## src/rtl/sipo_deser.sv

```systemverilog
// -----------------------------------------------------------------------------
// sipo_deser -- serial-in / parallel-out deserializer.
//
// Collects WIDTH serial bits (qualified by sin_en) into one word and presents it
// on a registered valid/ready output.
//
// Parameters
//   WIDTH      bits per word (2..32)
//   MSB_FIRST  0: first received bit lands in dout[0]
//              1: first received bit lands in dout[WIDTH-1]
//
// Ports
//   clk         rising-edge clock
//   rst         asynchronous reset, active-high
//   start       begin (or restart) a frame, 1-cycle pulse
//   sin         serial data bit
//   sin_en      sin is valid this cycle
//   dout        last completed word (registered)
//   dout_valid  dout holds an unconsumed word
//   dout_ready  consumer accepts dout this cycle
//   busy        frame in progress
//   overrun     sticky: a completed word was dropped (cleared only by rst)
//   all_ones    &dout
// -----------------------------------------------------------------------------
module sipo_deser #(
    parameter int WIDTH     = 8,
    parameter bit MSB_FIRST = 1'b0
) (
    input  logic             clk,
    input  logic             rst,
    input  logic             start,
    input  logic             sin,
    input  logic             sin_en,
    output logic [WIDTH-1:0] dout,
    output logic             dout_valid,
    input  logic             dout_ready,
    output logic             busy,
    output logic             overrun,
    output logic             all_ones
);

    localparam int CW = $clog2(WIDTH);

    typedef enum logic {
        IDLE  = 1'b0,
        SHIFT = 1'b1
    } state_t;

    state_t           state_q, state_d;
    logic [CW-1:0]    cnt_q, cnt_d;
    logic [WIDTH-1:0] sr_q, sr_d;
    logic [WIDTH-1:0] dout_q, dout_d;
    logic             dout_valid_q, dout_valid_d;
    logic             overrun_q, overrun_d;
    logic [WIDTH-1:0] word;
    logic             done;

    always_comb begin
        // Shift register with the current bit applied; on the final bit this
        // is the complete word, so it can go straight to dout on the same edge.
        if (MSB_FIRST) word = {sr_q[WIDTH-2:0], sin};
        else           word = {sin, sr_q[WIDTH-1:1]};

        state_d      = state_q;
        cnt_d        = cnt_q;
        sr_d         = sr_q;
        dout_d       = dout_q;
        dout_valid_d = dout_valid_q;
        overrun_d    = overrun_q;
        done         = 1'b0;

        if (dout_valid_q && dout_ready) dout_valid_d = 1'b0;

        case (state_q)
            IDLE: begin
                if (start) begin
                    state_d = SHIFT;
                    cnt_d   = '0;
                    sr_d    = '0;
                end
            end
            SHIFT: begin
                // A restart wins over a bit arriving in the same cycle.
                if (start) begin
                    cnt_d = '0;
                    sr_d  = '0;
                end else if (sin_en) begin
                    sr_d = word;
                    if (cnt_q == CW'(WIDTH - 1)) begin
                        done    = 1'b1;
                        cnt_d   = '0;
                        state_d = IDLE;
                    end else begin
                        cnt_d = cnt_q + 1'b1;
                    end
                end
            end
            default: state_d = IDLE;
        endcase

        // Output slot is free if empty or being consumed on this edge;
        // otherwise the new word is lost and the sticky flag is raised.
        if (done) begin
            if (!dout_valid_q || dout_ready) begin
                dout_d       = word;
                dout_valid_d = 1'b1;
            end else begin
                overrun_d = 1'b1;
            end
        end
    end

    always_ff @(posedge clk or posedge rst) begin
        if (rst) begin
            state_q      <= IDLE;
            cnt_q        <= '0;
            sr_q         <= '0;
            dout_q       <= '0;
            dout_valid_q <= 1'b0;
            overrun_q    <= 1'b0;
        end else begin
            state_q      <= state_d;
            cnt_q        <= cnt_d;
            sr_q         <= sr_d;
            dout_q       <= dout_d;
            dout_valid_q <= dout_valid_d;
            overrun_q    <= overrun_d;
        end
    end

    assign dout       = dout_q;
    assign dout_valid = dout_valid_q;
    assign busy       = (state_q == SHIFT);
    assign overrun    = overrun_q;
    assign all_ones   = &dout_q;

endmodule
```

## config.mk

```make
export PLATFORM = ihp-sg13g2
export DESIGN_NAME = sipo_deser
export DESIGN_NICKNAME = d
export VERILOG_FILES = /design/src/rtl/sipo_deser.sv
export SDC_FILE = /design/constraint.sdc
export NUM_CORES = 1
export LEC_CHECK = 0
export BUFFER_PORTS_ARGS = -buffer_cell sg13g2_buf_2
export CORE_AREA = 18 18 81 84
export DETAILED_ROUTE_END_ITERATION = 7
export DIE_AREA = 0 0 99 102
export GPL_ROUTABILITY_DRIVEN = 0
export MAX_ROUTING_LAYER = Metal4
export PLACE_DENSITY = 0.72
export SETUP_SLACK_MARGIN = 0.02
export SLEW_MARGIN = 20
export SYNTH_ARGS = -nofsm -noshare
export SYNTH_HDL_FRONTEND = slang
export SYNTH_SLANG_ARGS = --single-unit
```

## constraint.sdc

```tcl
create_clock -name clk -period 1.65 [get_ports clk]
set_input_delay 0 -clock clk [delete_from_list [all_inputs] [get_ports clk]]
set_output_delay 0 -clock clk [all_outputs]
set_load 0.05 [all_outputs]
```

==> metrics, run 1 <==
Buffers on Ports=17; Peak VDD IR=3.90 mV; Vias/cell=5.79; logic gate share of total power=3.4%; Startpoint Class=flop; min-delay worst type=in2reg; CTS root buf=buf_2; top-area cell type share of the netlist area=64.9%; clock sinks=21; Pins Over Slew Limit=0; number of synthesis warnings=1; share of layout cells above drive strength 1=22.3%; largest net degree at the start of global routing=9; register area share after synthesis=64.9%; Placed Cells=93; count leader, synth=dfrbpq_1; RSZ-0062 raised after global routing=no; die area=10100 sq um; peak fanout along the critical path=8; H-tree depth=2; final worst path period share=70.1%; Site Rows=17; HP Start=dout_ready; Die Y-Extent=102 um; # IOs=18; Tightest Pin Transition=0.327 ns; Critical Path AT=1.23 ns; switching share of power=14.4%; first-pass iteration count of the detailed router=4; vias in the first global route=624; worst setup path start=cnt_q[0]; routed len/inst=23.5 um; PwrDens=487 nW/um^2; Pint=767 uW; CP Capture Type=flop; Rel. slew slack=86.9%; Final min period=1.16 ns; Post-Synthesis Cells=75; residual DRC count=0; final hold slack=0.0401 ns; TritonCTS clock tree=done; dominant cell type by area after synthesis=dfrbpq_1; Post-Place Setup Slack=0.524 ns; worst skew pair latency=0.20 ns; via count=596; starting DRC count in detailed routing=54; CP Class=reg2reg; n_diodes=0; highest clock rate=865 MHz; Total Neg Setup Slack=0 ns; Syn Area/Cell=21.1 sq um; Final Instance Area=1840 sq um; Initial Util=39.5%; Tap Count=0; first-pass GRT wire length=3910 um; total core area=4010 sq um; Final Worst Setup Slack=0.493 ns; cts repair resizes=0; outcome=finished, final reports clean; mapped cell area=1580 sq um; CTS buffer count=5; Area growth, synth to finish=16.2%; fin util=45.9%; Critical Path RT=1.72 ns; final hold violations=0; clock buffer depth=2; sw power=129 uW; final HPWL from detailed placement=1830 um; antenna-violating nets left=0; synth cell count leaders=dfrbpq_1 (21), nand2_1 (15), mux2_1 (8), a21oi_1 (7); initial antenna violation count=0; Die Wd=99 um; Post-Layout Cell Count=103; Yosys cell types=19; sequential power share=77.3%; All-Layer GR Usage=5.15%; static leakage=142 nW; Pwr Total=896 uW; GRT Residual Overflow=0; clk_skew=0.0124 ns; critical path cell sequence=nand4_1 > nor3_2 > mux2_1; reg-to-reg startpoint=cnt_q[0]; power share of the clock group=19.4%; Clock transition at path regs=0.07 ns; Seq cells post-synth=21; final wirelength=2420 um; max-fanout violation count=0; CP max-delay cell=nor3_2; Area after DPL=1750 sq um; nets=108; CP max stage delay=0.34 ns; Main synth FF type=dfrbpq_1; Max Cap Violations=0; Final setup viols=0; Post-Syn Nets=81; ranking of synthesized cells by area=dfrbpq_1 (65%), mux2_1 (9.2%), nand2_1 (6.9%), a21oi_1 (4.0%), nand4_1 (2.7%)
==> critical path: cells and delay by family (launching register included) <==
| kind | cells | cell delay (ns) |
|---|---|---|
| AND/OR/NAND/NOR | 2 | 0.57 |
| multiplexers | 1 | 0.23 |
| flip-flops | 1 | 0.23 |
==> power by group through the flow <==
stage / clock network (mW) / logic, mW / registers [mW]
after floorplan: 0 / 0.0175 / 0.704
after global placement: 0 / 0.0272 / 0.705
after detailed placement: 0 / 0.0273 / 0.705
after CTS: 0.178 / 0.0308 / 0.692
after global routing: 0.206 / 0.0341 / 0.690
final: 0.173 / 0.0301 / 0.693
==> cell families (layout without fill, tap and decap cells) <==
group	after synthesis	after routing	share of synthesized area (%)
xor+xnor	3	3	2.75
mux	8	8	9.16
flops	21	21	64.9
buf+inv	3	31	1.26
compound gates	9	9	5.38
simple gates	31	31	16.5
==> routing by layer <==
layer / track usage (%) / routed length [um]
Metal2: 9.50 / 1320
Metal3: 5.80 / 1100
Metal4: 0 / 4
Metal5: - / 0
==> sequential cells by signal (all words and copies together), names as in the netlist <==
signal and flops:
overrun 1, dout_valid 1, sr_q 7, busy 1
cnt_q 3, dout 8
==> final timing paths <==
| check | slack (ns) | end | cells past startpoint |
|---|---|---|---|
| max | 0.49 | dout[7] | 3 |
| min | 0.04 | dout_valid | 3 |
| max reg2reg | 0.49 | dout[7] | 3 |
| min reg2reg | 0.31 | sr_q[1] | 2 |
| max in group asynchronous | 1.22 | overrun | 3 |
| min in group asynchronous | 0.13 | sr_q[3] | 2 |
==> layout make-up <==
type | count | area [sq um]
clock buffers | 5 | 45.4
clock inverters | 3 | 16.3
fillers | 247 | 2170
inverters | 1 | 5.44
multi-input cells | 51 | 535
flip-flops and latches | 21 | 1030
repair buffers | 22 | 209
==> repair_timing <==
item                      CTS  global route
hold buffers                2             0
hold endpoints to repair    4             0
setup buffers               0             0
==> cell usage in the layout, fill, tap and decap left out, types with 2 or more instances in the layout <==
cell type,netlist,layout
buf_2,0,22
inv_1,1,4
dlygate4sd3_1,0,2
nand4_1,4,4
nor2_1,4,4
nand2b_1,2,2
a21oi_1,7,7
buf_1,2,3
mux2_1,8,8
dfrbpq_1,21,21
nand2_1,15,15
xor2_1,2,2
Power figures use the tool's default switching activity.
==> run 2: changes to the inputs <==
--- a/config.mk
+++ b/config.mk
@@ -11,7 +11,7 @@
 export DIE_AREA = 0 0 99 102
 export GPL_ROUTABILITY_DRIVEN = 0
 export MAX_ROUTING_LAYER = Metal4
-export PLACE_DENSITY = 0.72
+export PLACE_DENSITY = 0.74
 export SETUP_SLACK_MARGIN = 0.02
 export SLEW_MARGIN = 20
 export SYNTH_ARGS = -nofsm -noshare
==> constraint.sdc (replaced) <==
create_clock -name clk -period 0.93 [get_ports clk]
set_input_delay 0 -clock clk [delete_from_list [all_inputs] [get_ports clk]]
set_output_delay 0 -clock clk [all_outputs]
set_load 0.05 [all_outputs]
==> run 2 against run 1 <==
  * Design area increased by 3.9%
  * Non-clock buffer count increased by 5
  * First-iteration DRC count unchanged
  * Routed wire length increased by 3.2%
  * Worst setup slack got worse by 0.46 ns
  * Cell count increased by 4.9%
  * Critical endpoint is now dout[4]
  * Largest power group unchanged
  * Highest routed layer unchanged
==> metrics, run 2 (same netlist as run 1, synthesis figures left out) <==
# IOs=18; CP Class=in2reg; die area=10100 sq um; total core area=4010 sq um; Post-Layout Cell Count=108; register-to-register setup slack=0.04 ns; Tap Count=0; Initial Util=39.5%; clk_skew=0.00598 ns; TritonCTS clock tree=done; first-pass iteration count of the detailed router=4; sequential power share=77.5%; min-delay worst type=in2reg; CP max stage delay=0.36 ns; initial antenna violation count=0; highest clock rate=1110 MHz; Area growth, synth to finish=20.7%; Startpoint Class=primary input; Peak VDD IR=5.51 mV; Pins Over Slew Limit=0; RSZ-0062 raised after global routing=yes; CP delay by family, top=buffers and inverters; fillers=233; DR WL Metal4=27 um; sw power=223 uW; Final Worst Setup Slack=0.0296 ns; antenna-violating nets left=0; Post-Place Setup Slack=0.0582 ns; final worst path period share=96.8%; residual DRC count=0; peak fanout along the critical path=8; static leakage=140 nW; final hold violations=0; max-fanout violation count=0; n_diodes=0; worst skew pair latency=0.19 ns; vias in the first global route=675; fin util=47.7%; power share of the clock group=18.8%; Die Y-Extent=102 um; Worst Path Buf+Inv=3; Pint=1.37 mW; GRT Residual Overflow=0; Vias/cell=5.67; Buffers on Ports=17; CP max-delay cell=dlygate4sd3_1; starting DRC count in detailed routing=54; wl on Metal2=1360 um; CP Capture Type=flop; via count=612; Critical Path AT=0.98 ns; PwrDens=832 nW/um^2; final wirelength=2500 um; Max Cap Violations=0; Rel. slew slack=93.0%; most frequent cells in the layout=buf_2 (24), dfrbpq_1 (17), nand2_1 (15); clock sinks=21; Clock transition at path regs=0.06 ns; first-pass GRT wire length=4150 um; routed len/inst=23.1 um; final HPWL from detailed placement=1900 um; Area after DPL=1790 sq um; share of layout cells above drive strength 1=27.8%; All-Layer GR Usage=5.44%; CTS buffer count=5; H-tree depth=2; most common cell after layout, fill and taps aside=buf_2; final hold slack=0.0889 ns; outcome=finished, final reports clean; clock buffer depth=2; Placed Cells=95; DR WL Metal3=1100 um; Largest register FFs=8; Tightest Pin Transition=0.175 ns; switching share of power=14.0%; Final Instance Area=1910 sq um; critical path cell sequence=dlygate4sd3_1 > buf_2 > nand2b_1 > nor3_2 > buf_8 > mux2_1; logic gate share of total power=3.8%; CTS root buf=buf_2; largest net degree at the start of global routing=9; Die Wd=99 um; Critical Path RT=1.01 ns; nets=113; Final min period=0.900 ns; Final setup viols=0; Site Rows=17
-- run 2: cell types whose count changed in the layout (fill, tap and decap cells not counted), sizes merged --
cell / delta
buf: +4
dlygate4sd3: +1
-- run 2: cell type report --
class	instances	area, sq um	share of cell area, %
clock buffers	5	45.4	2.37
clock inverters	3	16.3	0.854
inverters	1	5.44	0.285
multi-input cells	51	535	28.0
flip-flops and latches	21	1040	54.2
repair buffers	27	274	14.3
-- run 2: final timing paths --
path / cells after the start / start / to
worst max register to register: 4 / cnt_q[1] / dout[4]
max in group asynchronous: 3 / rst / dout[6]
min in group asynchronous: 2 / rst / cnt_q[0]
worst max-delay path: 6 / start / dout[4]
worst min register to register: 2 / sr_q[1] / sr_q[1]
worst min-delay path: 4 / sin_en / cnt_q[1]
-- run 2: layer usage --
metal   global-route usage [%]  up-vias  part of all wire, %
Metal1                       -      337                    -
Metal2                    10.2      269                   55
Metal3                    6.02        6                   44
Metal4                       0        0                  1.1
Metal5                       -        -                    0
-- run 2: power groups by stage --
stage          logic, mW  registers [mW]  clock network (mW)
2_1_floorplan     0.0311            1.25                   0
3_3_place_gp      0.0495            1.25                   0
3_5_place_dp      0.0504            1.25                   0
4_1_cts           0.0562            1.23               0.314
5_1_grt           0.0670            1.23               0.356
6_report          0.0599            1.23               0.299
-- run 2: repair_timing --
action / in CTS / in global routing
setup endpoints to repair: 0 / 8
endpoints found under the hold margin: 4 / 1
setup buffers: 0 / 2
gates resized for setup: 0 / 1
hold buffers: 2 / 1
-- run 2: through the flow --
stage	power [mW]	setup TNS (ns)
6_report	1.59	0
5_1_grt	1.65	-0.0199
4_1_cts	1.60	0
3_5_place_dp	1.30	0
3_3_place_gp	1.30	0
2_1_floorplan	1.28	-0.680
-- run 2: worst reg2reg max path, stage by stage (launching register included) --
cell	delay, ns
dfrbpq_2	0.21
nand4_1	0.15
nor3_2	0.14
buf_8	0.11
mux2_1	0.16
==> run 3: changes to the inputs <==
--- a/config.mk
+++ b/config.mk
@@ -6,12 +6,12 @@
 export NUM_CORES = 1
 export LEC_CHECK = 0
 export BUFFER_PORTS_ARGS = -buffer_cell sg13g2_buf_2
-export CORE_AREA = 18 18 81 84
+export CORE_MARGIN = 18
+export CORE_UTILIZATION = 34
 export DETAILED_ROUTE_END_ITERATION = 7
-export DIE_AREA = 0 0 99 102
 export GPL_ROUTABILITY_DRIVEN = 0
 export MAX_ROUTING_LAYER = Metal4
-export PLACE_DENSITY = 0.74
+export PLACE_DENSITY = 0.66
 export SETUP_SLACK_MARGIN = 0.02
 export SLEW_MARGIN = 20
 export SYNTH_ARGS = -nofsm -noshare
==> constraint.sdc (replaced) <==
create_clock -name clk -period 0.8 [get_ports clk]
set_input_delay 0 -clock clk [delete_from_list [all_inputs] [get_ports clk]]
set_output_delay 0 -clock clk [all_outputs]
set_load 0.05 [all_outputs]
==> run 3 against run 2 <==
  * Sequential power up 16%
  * Non-clock buffer count grew 6
  * Critical path depth fell by 2
  * Sequential share of layout area fell by 2.0 points
  * The run now ends with setup timing unresolved
  * Power up 18%
  * Register-to-register slack lost 0.095 ns
  * Die area grew 7.6%
  * Via count rose by 5.4%
  * Largest power group unchanged
  * Critical path type is now reg2reg
==> metrics, run 3 (same netlist as run 1, synthesis figures left out) <==
Vias/cell=5.66; DR WL Metal3=1230 um; Initial Util=36.4%; Placed Cells=103; clock buffer depth=2; Final Worst Setup Slack=-0.0551 ns; register-to-register setup slack=-0.06 ns; final hold violations=0; largest net degree at the start of global routing=9; fin util=45.8%; final worst path period share=107%; Max Cap Violations=0; routed len/inst=23.4 um; wl on Metal2=1420 um; PwrDens=943 nW/um^2; Critical Path AT=0.94 ns; clk_skew=0.00723 ns; n_diodes=0; CTS root buf=buf_2; starting DRC count in detailed routing=13; min-delay worst type=in2reg; most common cell after layout, fill and taps aside=buf_2; first-pass iteration count of the detailed router=4; Die Y-Extent=104 um; max-fanout violation count=0; worst skew pair latency=0.20 ns; Critical Path RT=0.88 ns; H-tree depth=2; RSZ-0062 raised after global routing=yes; failing checks=setup timing; Buffers on Ports=17; via count=645; TritonCTS clock tree=done; CTS buffer count=5; Final setup viols=8; vias in the first global route=725; All-Layer GR Usage=5.35%; first-pass GRT wire length=4380 um; # IOs=18; nets=119; final wirelength=2660 um; CP Class=reg2reg; final hold slack=0.0873 ns; Post-Layout Cell Count=114; total core area=4350 sq um; residual DRC count=0; antenna-violating nets left=0; Site Rows=17; Startpoint Class=flop; Die Wd=104 um; die area=10900 sq um; peak fanout along the critical path=8; most frequent cells in the layout=buf_2 (26), dfrbpq_1 (16), nand2_1 (15); fillers=267; clock sinks=21; share of layout cells above drive strength 1=32.5%; outcome=finished, violations left; Clock transition at path regs=0.07 ns; CP Capture Type=flop; Largest register FFs=8; Rel. slew slack=90.9%; DR WL Metal4=7 um; final HPWL from detailed placement=1970 um; Peak VDD IR=7.65 mV; Area growth, synth to finish=25.7%; Tightest Pin Transition=0.227 ns; Final min period=0.855 ns; GRT Residual Overflow=0; highest clock rate=1170 MHz; Pins Over Slew Limit=0; Tap Count=0; static leakage=157 nW; initial antenna violation count=0
==> run 3: final cells by class <==
type                    count  area (sq um)  share of cell area, %
clock buffers               5          45.4                   2.28
clock inverters             3          16.3                  0.820
inverters                   1          5.44                  0.273
multi-input cells          51           548                   27.5
flip-flops and latches     21          1040                   52.1
repair buffers             33           337                   17.0
==> run 3: repair_timing <==
item                                   CTS  global route
setup endpoints to repair                9            14
hold buffers                             3             0
setup buffers                            1             0
pin swaps                                3             5
gates resized for setup                  3             6
endpoints found under the hold margin    7             0
==> run 3: power breakdown <==
group / internal (mW) / switching [mW]
clock network: 0.136 / 0.229
logic: 0.0375 / 0.0446
registers: 1.42 / 0.00558
total: 1.60 / 0.280
==> run 3: worst max-delay path: stages (launching register included) <==
cell,delay [ns]
dfrbpq_2,0.20
nand4_1,0.15
nor3_2,0.12
buf_8,0.12
mux2_1,0.16
==> run 3: path summary, 6_finish.rpt <==
| path | from | endpoint | depth (start not counted) |
|---|---|---|---|
| worst min-delay path | start | sr_q[3] | 3 |
| max in group asynchronous | rst | overrun | 4 |
| worst min register to register | sr_q[1] | sr_q[1] | 2 |
| worst max-delay path | cnt_q[1] | dout[5] | 4 |
| worst max register to register | cnt_q[1] | dout[5] | 4 |
| min in group asynchronous | rst | sr_q[6] | 2 |
==> run 3: layer usage <==
layer   global-route usage, %  share of wire (%)  vias up
Metal1                      -                  -      348
Metal3                   6.06                 46        4
Metal5                      -                  0        -
Metal4                      0               0.26        0
Metal2                   9.73                 53      293
==> run 3: metrics by stage <==
step | power, mW | TNS, ns | instance area [sq um] | setup slack [ns]
after floorplan | 1.49 | -1.72 | 1590 | -0.215
after global placement | 1.52 | -0.387 | 1840 | -0.0536
after detailed placement | 1.53 | -0.380 | 1850 | -0.0518
after CTS | 1.88 | -0.419 | 1980 | -0.0580
after global routing | 1.93 | -0.764 | 1990 | -0.0975
final | 1.88 | -0.384 | 1990 | -0.0551
